==> config.mk <==
export PLATFORM = asap7
export DESIGN_NAME = graphics_pipeline_sequencer
export DESIGN_NICKNAME = d
export VERILOG_FILES = /design/src/rtl/graphics_pipeline_sequencer_pkg.sv /design/src/rtl/graphics_pipeline_sequencer_param_regfile.sv /design/src/rtl/graphics_pipeline_sequencer.sv
export SDC_FILE = /design/constraint.sdc
export NUM_CORES = 1
export LEC_CHECK = 0
export ABC_AREA = 1
export BUFFER_PORTS_ARGS = -buffer_cell BUFx2_ASAP7_75t_R
export CAP_MARGIN = 20
export CORE_ASPECT_RATIO = 1.1
export CORE_MARGIN = 1.2
export CORE_UTILIZATION = 48
export CORNER = BC
export DETAILED_ROUTE_END_ITERATION = 6
export PLACE_DENSITY_LB_ADDON = 0.2
export SLEW_MARGIN = 20
export SYNTH_ARGS = -nofsm -noshare
export SYNTH_HDL_FRONTEND = slang
export SYNTH_SLANG_ARGS = --single-unit
export TNS_END_PERCENT = 5
==> constraint.sdc <==
# times in ps, capacitances in fF
create_clock -name i_Clk -period 220 [get_ports i_Clk]
set_input_delay 22 -clock i_Clk [delete_from_list [all_inputs] [get_ports i_Clk]]
set_output_delay 22 -clock i_Clk [all_outputs]
set_load 2 [all_outputs]
==> src/rtl/graphics_pipeline_sequencer_pkg.sv <==
// graphics_pipeline_sequencer_pkg: shared state encoding, parameter map and sizes
package graphics_pipeline_sequencer_pkg;
  localparam int param_w = 16;
  localparam int param_n = 16;
  typedef enum logic [1:0] {st_idle, st_issue, st_wait, st_output} state_t;
  localparam logic [4:0] a_cam_ver_x = 5'd0;
  localparam logic [4:0] a_cam_ver_y = 5'd1;
  localparam logic [4:0] a_cam_ver_z = 5'd2;
  localparam logic [4:0] a_cam_dc = 5'd3;
  localparam logic [4:0] a_cos_roll = 5'd4;
  localparam logic [4:0] a_cos_pitch = 5'd5;
  localparam logic [4:0] a_cos_yaw = 5'd6;
  localparam logic [4:0] a_sen_roll = 5'd7;
  localparam logic [4:0] a_sen_pitch = 5'd8;
  localparam logic [4:0] a_sen_yaw = 5'd9;
  localparam logic [4:0] a_scale_x = 5'd10;
  localparam logic [4:0] a_scale_y = 5'd11;
  localparam logic [4:0] a_scale_z = 5'd12;
  localparam logic [4:0] a_transl_x = 5'd13;
  localparam logic [4:0] a_transl_y = 5'd14;
  localparam logic [4:0] a_transl_z = 5'd15;
endpackage

==> src/rtl/graphics_pipeline_sequencer_param_regfile.sv <==
// gp_param_regfile: transform parameter registers with idle-only write and reject pulse
module gp_param_regfile
  import graphics_pipeline_sequencer_pkg::*;
#(
  parameter int N = param_n
)(
  input  logic                   clk,
  input  logic                   rst_n,
  input  logic                   wr_en,
  input  logic [4:0]             addr,
  input  logic [param_w-1:0]     data,
  input  logic                   idle,
  output logic [N*param_w-1:0]   param_bus,
  output logic                   cfg_err
);
  localparam int aw = $clog2(N);
  logic [param_w-1:0] regs [N];
  logic ok;
  assign ok = wr_en && idle && (addr < 5'(N));
  for (genvar k = 0; k < N; k++) assign param_bus[k*param_w +: param_w] = regs[k];
  always_ff @(posedge clk)
    if (!rst_n) begin
      for (int i = 0; i < N; i++) regs[i] <= '0;
      cfg_err <= 1'b0;
    end else begin
      if (ok) regs[addr[aw-1:0]] <= data;
      cfg_err <= wr_en && !ok;
    end
endmodule

==> src/rtl/graphics_pipeline_sequencer.sv <==
// graphics_pipeline_sequencer: batch sequencer feeding vertices to a fixed-latency transform datapath
module graphics_pipeline_sequencer
  import graphics_pipeline_sequencer_pkg::*;
#(
  parameter int LATENCY = 4,
  parameter int NUM_PARAMS = param_n
)(
  input  logic                          i_Clk,
  input  logic                          i_Rst_n,
  input  logic                          i_CfgWrEn,
  input  logic [4:0]                    i_CfgAddr,
  input  logic [param_w-1:0]            i_CfgData,
  output logic                          o_CfgErr,
  input  logic                          i_Start,
  input  logic [15:0]                   i_VertexCount,
  input  logic                          i_VertexValid,
  output logic                          o_VertexReady,
  input  logic [15:0]                   i_VertexX,
  input  logic [15:0]                   i_VertexY,
  input  logic [15:0]                   i_VertexZ,
  output logic [NUM_PARAMS*param_w-1:0] o_ParamBus,
  output logic [15:0]                   o_DpVertexX,
  output logic [15:0]                   o_DpVertexY,
  output logic [15:0]                   o_DpVertexZ,
  output logic                          o_DpValid,
  input  logic [15:0]                   i_DpResultX,
  input  logic [15:0]                   i_DpResultY,
  output logic                          o_PixelValid,
  input  logic                          i_PixelReady,
  output logic [15:0]                   o_PixelX,
  output logic [15:0]                   o_PixelY,
  output logic                          o_Busy,
  output logic                          o_Done
);
  state_t state;
  logic [15:0] remaining;
  logic [3:0] wait_cnt;
  assign o_VertexReady = state == st_issue;
  assign o_PixelValid = state == st_output;
  assign o_Busy = state != st_idle;
  gp_param_regfile #(.N(NUM_PARAMS)) u_regs (
    .clk(i_Clk),
    .rst_n(i_Rst_n),
    .wr_en(i_CfgWrEn),
    .addr(i_CfgAddr),
    .data(i_CfgData),
    .idle(state == st_idle),
    .param_bus(o_ParamBus),
    .cfg_err(o_CfgErr)
  );
  always_ff @(posedge i_Clk)
    if (!i_Rst_n) begin
      state <= st_idle;
      remaining <= '0;
      wait_cnt <= '0;
      o_DpVertexX <= '0;
      o_DpVertexY <= '0;
      o_DpVertexZ <= '0;
      o_DpValid <= 1'b0;
      o_PixelX <= '0;
      o_PixelY <= '0;
      o_Done <= 1'b0;
    end else begin
      o_DpValid <= 1'b0;
      o_Done <= 1'b0;
      case (state)
        st_idle:
          if (i_Start) begin
            if (i_VertexCount == '0) o_Done <= 1'b1;
            else begin
              remaining <= i_VertexCount;
              state <= st_issue;
            end
          end
        st_issue:
          if (i_VertexValid) begin
            o_DpVertexX <= i_VertexX;
            o_DpVertexY <= i_VertexY;
            o_DpVertexZ <= i_VertexZ;
            o_DpValid <= 1'b1;
            wait_cnt <= 4'(LATENCY);
            state <= st_wait;
          end
        st_wait: begin
          wait_cnt <= wait_cnt - 4'd1;
          if (wait_cnt == 4'd1) begin
            o_PixelX <= i_DpResultX;
            o_PixelY <= i_DpResultY;
            state <= st_output;
          end
        end
        st_output:
          if (i_PixelReady) begin
            remaining <= remaining - 16'd1;
            o_Done <= remaining == 16'd1;
            state <= remaining == 16'd1 ? st_idle : st_issue;
          end
        default: state <= st_idle;
      endcase
    end
endmodule

Yosys cells after proc, flatten, opt, wreduce, memory -nomap -nowiden --
Memories as Yosys holds them, arrays and structs flattened. Cells that the tools add are included.
Word-level totals: register bits 105, memory bits (writable) 256, input bits 123, output and inout bits 342, word-level logic and storage cells 66, memories kept 1
Operators by class: add/subtract/negate cells 2, $lt $le $gt $ge 1, equal/unequal tests 10, muxes and demuxes 25, reductions and logical operators 16
Memories:
- u_regs.regs | depth 16, bits a word 16, rd ports 16, clocked after memory_dff 0, write ports 16, line graphics_pipeline_sequencer_param_regfile.sv:17 | logic [param_w-1:0] regs [N];
Operator list (count):
- $mux 16 | 4
- $pmux 16 s2 | 1
- $eq 16x1->1 const B | 1
- $logic_not 16->1 | 1
- $reduce_or 16->1 | 1
- $sub 16x1->16 const B | 1
- $mux 1 | 10
- $mux 2 | 5
- $mux 4 | 2
- $ne 2x2->1 const B | 4
- $pmux 2 s4 | 1
- $pmux 4 s2 | 1
- $reduce_and 2->1 | 4
- $reduce_bool 2->1 | 3
- $lt 5x5->1 const B | 1
- $reduce_and 5->1 | 1
- $eq 2x2->1 const B | 2
- $eq 4x1->1 const B | 1
- $reduce_and 4->1 | 1
- $sub 4x1->4 const B | 1
- $logic_and 1x1->1 | 3
- $eq 2x1->1 const B | 1
- $logic_not 2->1 | 1
- $ne 2x1->1 const B | 1
- 2 further kinds | 2

Depth between registers and ports, before layout --
Gate-level depths: netlist of the first run.
depth in word-level cells 8, depth in mapped cells 9, mapped depth without buffers 9

Hierarchy --
Synthesis of the first run repeated with hierarchy kept, for this count alone.
Second synthesis, totals: cells, all modules 2020, area total of the unflattened synthesis 277.516 sq um
By module, submodules not included:
- gp_param_regfile | times used 1, cells an instance 1428, area each 205.039 sq um, sequential area each 74.941 sq um
- graphics_pipeline_sequencer | times used 1, cells an instance 592, area each 72.477 sq um, sequential area each 30.326 sq um

Least setup slack after synthesis of the first run --
Ideal clock, no wire load.
path type register to register, start point register state[0], end point memory u_regs.regs[0][10], library setup time 12.0 ps, data arrival time 205.2 ps, data required time 208.0 ps, setup slack 2.8 ps, stages on the path, launching flop included 10, path buffers 4, clock period less this slack 217.2 ps, cells stage by stage DFFHQNx1 -> AND2x4 -> AND3x1 -> BUFx6f -> AND2x4 -> BUFx12f -> BUFx12f -> NAND3x2 -> BUFx6f -> OAI22x1
RTL lines:
- start, declared | line graphics_pipeline_sequencer.sv:35 | state_t state;
- start signal, assigned | line graphics_pipeline_sequencer.sv:53 | state <= st_idle;
- start signal, assigned | line graphics_pipeline_sequencer.sv:72 | state <= st_issue;
- start signal, assigned | line graphics_pipeline_sequencer.sv:82 | state <= st_wait;
- end, declared | line graphics_pipeline_sequencer_param_regfile.sv:17

Final worst setup path of the first run --
start point register state[1], end point register o_PixelX[11]
On the way: longest elaborated chain between the ends 2
RTL lines:
- $eq 2x2->1 | line graphics_pipeline_sequencer.sv:66 | case (state)
- $reduce_and 2->1 (no line)
- end signal, assigned | line graphics_pipeline_sequencer.sv:87 | o_PixelX <= i_DpResultX;
- end, declared | line graphics_pipeline_sequencer.sv:30 | output logic [15:0] o_PixelX,
Every way passes these cells. A chain may end at the register's enable or synchronous reset.

==> flow_summary.toml, run 1 <==
[global_route]
grt_pass1_vias = 15400
gr-usage-all-layers_pct = 12.1
grt-ovfl-total = 0
grt_pass1_wl_um = 8580
grt_max_degree = 90

[power]
p_leak_nw = 167
swShare_pct = 29.6
p_int_w = 0.00412
combPwrFrac_pct = 23.4
seqPwrFrac_pct = 47.2
worst_ir_drop_vdd_uv = 10400
switchingPower_w = 0.00173
p_clk_share_pct = 29.4
power.density_nw_per_um2 = 21100

[timing]
holdWs_ps = 1.38
max_freq_ghz = 4.61
setup_viol = 0
setup_tns_ps = 0
fin_skew_ps = 6.97
slew_headroom_pct = 52.9
rsz0062_at_grt = "true"
min_period_ps = 217
hold_violations = 0
final.period_utilization_pct = 98.5
maxSlewViolCount = 0
worst_pin_slew_ps = 151

[critical_path]
cp_max_fo = 21
r2r-end = "o_PixelX[11]"
worstPathArrival_ps = 280
cp-end-kind = "register"
rr_startpoint = "state[1]"
reg2reg_slack_ps = 3
crit_type = "register to register"
reg2regPathDepth = 9
start_kind = "register"
crit_required_ps = 283

[cts]
tritoncts = "done"
clock-root-buffer = "BUFx8"
clk_latency_ps = 68
ctsHtreeMaxLevel = 1
clock-sinks = 361
clk_pin_slew_ps = 19
clock_path_buffers = 3
cts_made_buffers = 19

[layout]
nets = 2358
antenna_cells = 0
n_fill_cell = 2050
final_core_util_pct = 63.5
syn_to_final_growth_pct = 31.0
final_layout_size_suffix_gt1_share_pct = 46.6
layout.cells.non_filler = 2409

[synthesis]
synth_top_area_cell = "DFFHQNx1"
synth.net_count = 1603
synth_seq_cells = 361
yosys.area_share.xor_xnor_pct = 0.151
yosys_warnings = 1
synth_compound_area_share_pct = 29.4
netlist_instances = 1480
syn_area_per_cell_um2 = 0.143
synth_comb_area_leader = "compound AO/OA/AOI/OAI gates"
seq_area_frac_synth_pct = 49.7
yosys.cell_types.count = 29
synth_top_area_share_pct = 49.7
netlist_area_um2 = 212
synthSimpleGateAreaFrac_pct = 8.70
synthAdderAreaFrac_pct = 0
yosys-top-cells-area = "DFFHQNx1, OAI22x1, INVx1"

[worst_hold_path]
hp-class = "primary input to register"
hold_depth = 5
hold_end = "u_regs.regs[15][12]"
hp-start = "i_CfgData[12]"

[route]
drc_errors = 0
avgViaCountPerCell = 6.87
postRouteAntennaNets = 0
avgRoutedWirePerCell_um = 2.39
first_pass_iters = 4
routed_wl_um = 5750
drtIter0Drc = 269
vias = 16600

[die]
core_um2 = 437
io-pin-count = 465
start_util_pct = 48.5
die_h_um = 24.4
row_count = 81
dieArea_um2 = 548
die_w_um = 22.4

[placed_design]
place_congestion = 0.567
portBuffers = 464
place_inst = 2070
hpwl_um = 4050

[flow_run]
max_cap_violations = 0

[status]
status = "complete, no violations"
layer usage:
layer | global-route usage [%] | wire length [um] | up-vias
M7 | 0 | 0 | -
M6 | 0 | 0 | 0
M3 | 24.8 | 2710 | 1135
M4 | 4.14 | 643 | 272
M2 | 27.3 | 2130 | 8855
M5 | 2.96 | 262 | 0
M1 | - | - | 6289
cell usage after synthesis:
library cell,number
AO21x1,17
BUFx6f,5
XOR2x2,2
INVx1,387
BUFx3,7
OR2x2,2
BUFx12f,8
OA21x2,106
NOR2x1,41
OA211x2,33
AOI211x1,2
NAND3x2,10
NOR2x2,2
OAI21x1,14
AOI22x1,1
AND3x1,5
NOR3x1,4
DFFHQNx1,361
OR4x1,1
BUFx4f,1
AOI21x1,22
AND4x1,1
NAND2x1,75
AND2x4,2
NAND3x1,12
AND2x2,16
BUFx2,69
AO31x2,16
OAI22x1,258
sequential cells by signal, indices dropped and copies added (netlist names):
register,flops
u_regs.regs,256
o_DpVertexX,16
o_DpVertexY,16
o_DpVertexZ,16
o_PixelX,16
o_PixelY,16
remaining,16
wait_cnt,4
state,2
o_Done,1
o_DpValid,1
u_regs.cfg_err,1
critical path: stages (launching register included):
cell and delay [ps]:
DFFHQNx1 42, BUFx3 19, INVx1 16, NAND2x1 16, NOR2x1 15, NAND2x2 15
BUFx3 30, NAND2x1 9, OA211x2 27, BUFx2 16
cell families after synthesis:
family,after synthesis
flops,361
buf+inv,477
simple gates,171
xor+xnor,2
compound gates,469
cell type report:
type / count / area (um^2) / share of cell area [%]
well taps: 162 / 4.72 / 1.70
flip-flops and latches: 361 / 105 / 38.0
inverters: 387 / 16.9 / 6.10
multi-input cells: 642 / 81.0 / 29.2
clock buffers: 22 / 6.12 / 2.21
clock inverters: 11 / 1.30 / 0.468
repair buffers: 824 / 61.9 / 22.3
metrics by stage:
stage / instance area, um^2 / setup slack (ps) / power (W)
CTS: 277 / 2.83 / 0.00586
floorplan: 212 / 2.80 / 0.00378
detailed placement: 247 / 8.46 / 0.00405
global placement: 247 / 9.25 / 0.00404
finish: 277 / 3.22 / 0.00586
global route: 277 / -0.196 / 0.00599
cell usage in the layout, fill, tap and decap left out, types with 2 or more instances in the layout:
cell type and instances:
AND2x2 16, AND3x1 5, AO21x1 17, AO31x2 16
AOI211x1 2, AOI21x1 22, BUFx16f 16, BUFx2 766
BUFx3 40, BUFx4f 4, BUFx6f 16, BUFx8 3
DFFHQNx1 361, INVx1 387, INVx3 3, INVx5 6
NAND2x1 74, NAND3x1 12, NAND3x2 10, NOR2x1 41
NOR2x2 2, NOR3x1 4, OA211x2 33, OA21x2 106
OAI21x1 14, OAI22x1 258, OR2x2 2, XOR2x2 2
worst max-delay path by stage:
stage / startpoint / to / slack (ps) / cells past startpoint
after global placement: state[0] / u_regs.regs[1][11] / 9 / 5
final: state[1] / o_PixelX[11] / 3 / 9
after detailed placement: state[0] / u_regs.regs[1][11] / 8 / 5
after CTS: state[1] / o_PixelY[5] / 3 / 9
after global routing: state[1] / o_PixelY[9] / -0.2 / 9
after floorplan: state[0] / u_regs.regs[0][10] / 3 / 9
repair_timing:
action | 4_1_cts | 5_1_grt
hold endpoints to repair | 320 | 0
endpoints found under the setup margin | 0 | 54
resized for setup | 0 | 3
hold buffers | 302 | 0
setup buffers | 0 | 4
power groups by stage:
stage	Clock [W]	Combinational, W	Sequential (W)
floorplan	0	0.000928	0.00285
global placement	0	0.00119	0.00285
detailed placement	0	0.00120	0.00285
CTS	0.00173	0.00136	0.00277
global route	0.00179	0.00143	0.00276
finish	0.00172	0.00137	0.00276
Power figures use the tool's default switching activity.
==> run 2, diff against run 1 <==
Settings changed: CORE_UTILIZATION 48 to 53, CTS_BUF_LIST set to BUFx16f_ASAP7_75t_R.
Clock period 220 ps to 200 ps, I/O delays scaled along.
==> run 2 against run 1 <==
Against the previous run:
- utilization is 7.5 points higher
- fmax grew 10%
- clock power rose by 11%
- flip-flop and latch count did not move
- critical path type unchanged
==> flow_summary.toml, run 2 (synthesized netlist as in run 1, its figures left out) <==
[route]
drtIter0Drc = 314
avgRoutedWirePerCell_um = 2.35
routed_wl_um = 5650
first_pass_iters = 4
drc_errors = 0
vias = 16400
postRouteAntennaNets = 0
avgViaCountPerCell = 6.82

[layout]
final_layout_size_suffix_gt1_share_pct = 46.9
largest_reg_flops = 256
layout.cells.non_filler = 2403
regMostFlops = "u_regs.regs"
syn_to_final_growth_pct = 32.5
nets = 2360
finish.instance_area_um2 = 281
antenna_cells = 0
final_cell_mix = "BUFx2, INVx1, DFFHQNx1"
layout_commonest_cell = "BUFx2"

[power]
fin_total_pwr_w = 0.00651
combPwrFrac_pct = 23.9
swShare_pct = 29.2
p_clk_share_pct = 29.4
switchingPower_w = 0.00190
power.density_nw_per_um2 = 23200
worst_ir_drop_vdd_uv = 9460
p_leak_nw = 173
seqPwrFrac_pct = 46.8
p_int_w = 0.00461

[worst_hold_path]
hp-class = "primary input to register"

[cts]
clk_latency_ps = 58
cts_made_buffers = 18
clk_pin_slew_ps = 18
tritoncts = "done"
ctsHtreeMaxLevel = 1
clock-root-buffer = "BUFx16f"
clock_path_buffers = 3
clock-sinks = 361

[critical_path]
crit_required_ps = 244
rr_startpoint = "state[1]"
crit_start = "state[1]"
cpMaxStageDelayCell = "DFFHQNx2"
crit_family = "compound AO/OA/AOI/OAI gates"
r2r-end = "remaining[5]"
worstSetupPathDepth = 8
slowest_delay_ps = 46
worstPathArrival_ps = 241
cp_max_fo = 10
critPathCapture = "remaining[5]"
crit_top_cell = "NOR2x1"
worst-path-buf-inv = 2
start_kind = "register"
path_cells = "BUFx6f > NOR2x1 > NAND2x1 > OA21x2 > AOI21x1 > BUFx3 > NOR2x1 > AOI211x1"
reg2reg_slack_ps = 3
reg2regPathDepth = 8
crit_type = "register to register"
cp-end-kind = "register"

[die]
core_um2 = 395
io-pin-count = 465
row_count = 77
die_w_um = 21.5
die_h_um = 23.4
start_util_pct = 53.6
dieArea_um2 = 501

[global_route]
grt_pass1_wl_um = 8470
grt-ovfl-total = 0
gr-usage-all-layers_pct = 13.1
grt_max_degree = 91
grt_pass1_vias = 15600

[placed_design]
place_inst = 2109
portBuffers = 464
hpwl_um = 3940
place_congestion = 0.581
place_area_um2 = 253

[timing]
setup_tns_ps = 0
min_period_ps = 197
slew_headroom_pct = 59.8
maxSlewViolCount = 0
worst_pin_slew_ps = 129
fin_skew_ps = 6.69
rsz0062_at_grt = "true"
final.period_utilization_pct = 98.5
hold_violations = 0
max_freq_ghz = 5.08
setup_viol = 0

[status]
status = "complete, no violations"

[flow_run]
max_cap_violations = 0
==> run 2: changes by cell type in the layout (fill, tap and decap cells not counted), moves of 3 or more <==
cell     before  now
BUFx16f      16   20
BUFx2       766  716
BUFx3        40   59
BUFx6f       16   49
BUFx8         3    0
INVx2         0    9
INVx3         3    0
INVx5         6    0
==> run 2: worst min-delay path, cell delays in order <==
cell     delay [ps]
BUFx2            10
INVx1             5
BUFx3            25
OAI22x1          10
==> run 2: area by class of cell <==
class | count | area, um^2
sequential | 361 | 105
inverter | 387 | 16.9
fill | 1804 | 115
timing repair buffer | 827 | 65.0
clock inverter | 12 | 1.05
clock buffer | 20 | 6.42
multi-input combinational | 642 | 81.4
tap | 154 | 4.49
==> run 2: how the worst min path moves through the flow <==
stage,from,endpoint,slack (ps),cells past startpoint
2_1_floorplan,i_VertexValid,o_DpValid,21,1
3_3_place_gp,u_regs.regs[11][2],u_regs.regs[11][2],36,1
3_5_place_dp,u_regs.regs[0][10],u_regs.regs[0][10],36,1
4_1_cts,i_CfgData[15],u_regs.regs[3][15],0.04,4
5_1_grt,i_CfgData[3],u_regs.regs[12][3],0.8,4
6_report,i_CfgData[9],u_regs.regs[14][9],1,4
==> run 2: power groups by stage <==
stage               logic (W)  registers, W  clock network [W]
floorplan             0.00102       0.00313                  0
global placement      0.00136       0.00313                  0
detailed placement    0.00137       0.00314                  0
CTS                   0.00151       0.00305            0.00191
global route          0.00162       0.00305            0.00198
finish                0.00155       0.00304            0.00191
==> run 2: repair_timing <==
action / in CTS / in global routing
resized for setup: 12 / 8
setup buffers: 2 / 5
hold endpoints to repair: 119 / 13
setup endpoints to repair: 6 / 134
pin swaps: 0 / 0
gates cloned: 0 / 1
hold buffers: 242 / 12
==> run 2: routing by layer <==
metal	wire length, um	global-route usage [%]
M5	285	3.78
M2	1950	28.6
M4	712	4.16
M6	0	0
M7	0	0
M3	2710	27.2
==> run 2: per-stage QoR <==
stage	setup slack (ps)	hold WS [ps]	util [%]
after floorplan	-15.8	20.6	-
after global placement	7.91	35.9	64.0
after detailed placement	7.08	35.7	64.0
after CTS	0.0859	0.0440	70.6
after global routing	-1.30	0.817	71.0
final	2.98	0.954	71.0
==> run 3, diff against run 2 <==
Settings changed: CELL_PAD_IN_SITES_DETAIL_PLACEMENT set to 1, CELL_PAD_IN_SITES_GLOBAL_PLACEMENT set to 1, CORE_UTILIZATION 53 to 42.
==> run 3 against run 2 <==
Against the previous run:
- the run now ends with negative setup slack unresolved
- worst setup slack worse by 5.4 ps
- clock skew rose by 1.1 ps
- utilization is 13 points lower
- highest routed layer unchanged
- fmax decreased by 2.7%
- critical path type unchanged
==> flow_summary.toml, run 3 (synthesized netlist as in run 1, its figures left out) <==
[placed_design]
place_ws_ps = -0.608
portBuffers = 464
hpwl_um = 4530
place_inst = 2132
place_congestion = 0.569

[critical_path]
crit_start = "state[0]"
rr_startpoint = "state[0]"
reg2reg_slack_ps = -2
cp-end-kind = "register"
worstPathArrival_ps = 246
crit_type = "register to register"
crit_required_ps = 244
start_kind = "register"
cp_max_fo = 16

[layout]
antenna_cells = 0
nets = 2403
syn_to_final_growth_pct = 35.0
layout.cells.non_filler = 2464
final_cell_mix = "BUFx2, INVx1, DFFHQNx1"
final_core_util_pct = 57.7
final_layout_size_suffix_gt1_share_pct = 47.9
layout_commonest_cell = "BUFx2"
regMostFlops = "u_regs.regs"
largest_reg_flops = 256

[power]
worst_ir_drop_vdd_uv = 12100
p_leak_nw = 177
fin_total_pwr_w = 0.00671
power.density_nw_per_um2 = 23500

[cts]
clock-root-buffer = "BUFx16f"
tritoncts = "done"
clk_latency_ps = 61
clock_path_buffers = 3
clk_pin_slew_ps = 16
ctsHtreeMaxLevel = 1
cts_made_buffers = 19
clock-sinks = 361

[timing]
maxSlewViolCount = 0
fin_skew_ps = 7.80
slew_headroom_pct = 70.8
max_freq_ghz = 4.94
setup_viol = 13
holdWs_ps = 0.734
fin_ws_ps = -2.39
worst_pin_slew_ps = 93.5
min_period_ps = 202
final.period_utilization_pct = 101
rsz0062_at_grt = "true"
hold_violations = 0

[global_route]
gr-usage-all-layers_pct = 12.6
grt_pass1_vias = 16400
grt_pass1_wl_um = 9840
grt_max_degree = 59
grt-ovfl-total = 0

[status]
status = "finished, violations left"
violations = "negative setup slack"

[die]
row_count = 86
die_w_um = 23.8
core_um2 = 495
die_h_um = 25.9
dieArea_um2 = 618
io-pin-count = 465
start_util_pct = 42.7

[route]
drtIter0Drc = 273
vias = 17100
avgViaCountPerCell = 6.95
postRouteAntennaNets = 0
avgRoutedWirePerCell_um = 2.78
drc_errors = 0
routed_wl_um = 6840
first_pass_iters = 3

[flow_run]
max_cap_violations = 0

[worst_hold_path]
hp-class = "primary input to register"
hp-start = "i_CfgData[3]"
run 3: cell types whose count changed in the layout (fill, tap and decap cells not counted), moves of 3 or more:
cell,delta
BUFx2,+27
BUFx3,+13
INVx2,-5
BUFx12f,+3
run 3: power by group:
part | internal (W) | switching [W]
Clock | 0.000966 | 0.00104
Combinational | 0.000757 | 0.000898
Sequential | 0.00296 | 0.0000914
Total | 0.00468 | 0.00203
run 3: critical path: stages, from the launching register on:
cell and delay, ps:
DFFHQNx2 49, AND2x4 18, AND3x2 25, AND2x4 19, BUFx6f 18, NAND3x1 10, BUFx6f 20, OAI22x1 13
run 3: area by class of cell:
class,instances,area [um^2]
clock buffers,20,6.42
clock inverters,13,2.13
fillers,3543,210
inverters,387,17.0
multi-input cells,642,81.2
flip-flops and latches,361,105
well taps,172,5.02
repair buffers,869,68.8
run 3: metal layers:
layer / up-vias / GRT usage (%) / wire [um]
M7: - / 0 / 0
M6: 0 / 0 / 0
M5: 0 / 3.36 / 316
M4: 285 / 4.53 / 713
M3: 1097 / 26.3 / 3360
M2: 9355 / 27.0 / 2460
M1: 6378 / - / -
run 3: path summary, 6_finish.rpt:
kind,end,cells after the start
worst max-delay path,u_regs.regs[15][11],7
worst min register to register,u_regs.regs[7][7],1
worst min-delay path,u_regs.regs[8][3],4
worst max register to register,u_regs.regs[15][11],7
run 3: metrics by stage:
step	setup TNS (ps)	cell area (um^2)
after floorplan	-2550	212
after global placement	0	254
after detailed placement	-4.06	254
after CTS	-0.279	284
after global routing	-351	286
final	-19.3	286
run 3: timing repair:
action / in CTS / in global routing
endpoints found under the hold margin: 159 / 0
hold buffers: 280 / 0
setup endpoints to repair: 183 / 154
resized for setup: 11 / 12
cloned: 0 / 1
pin swaps: 0 / 2
setup buffers: 6 / 12
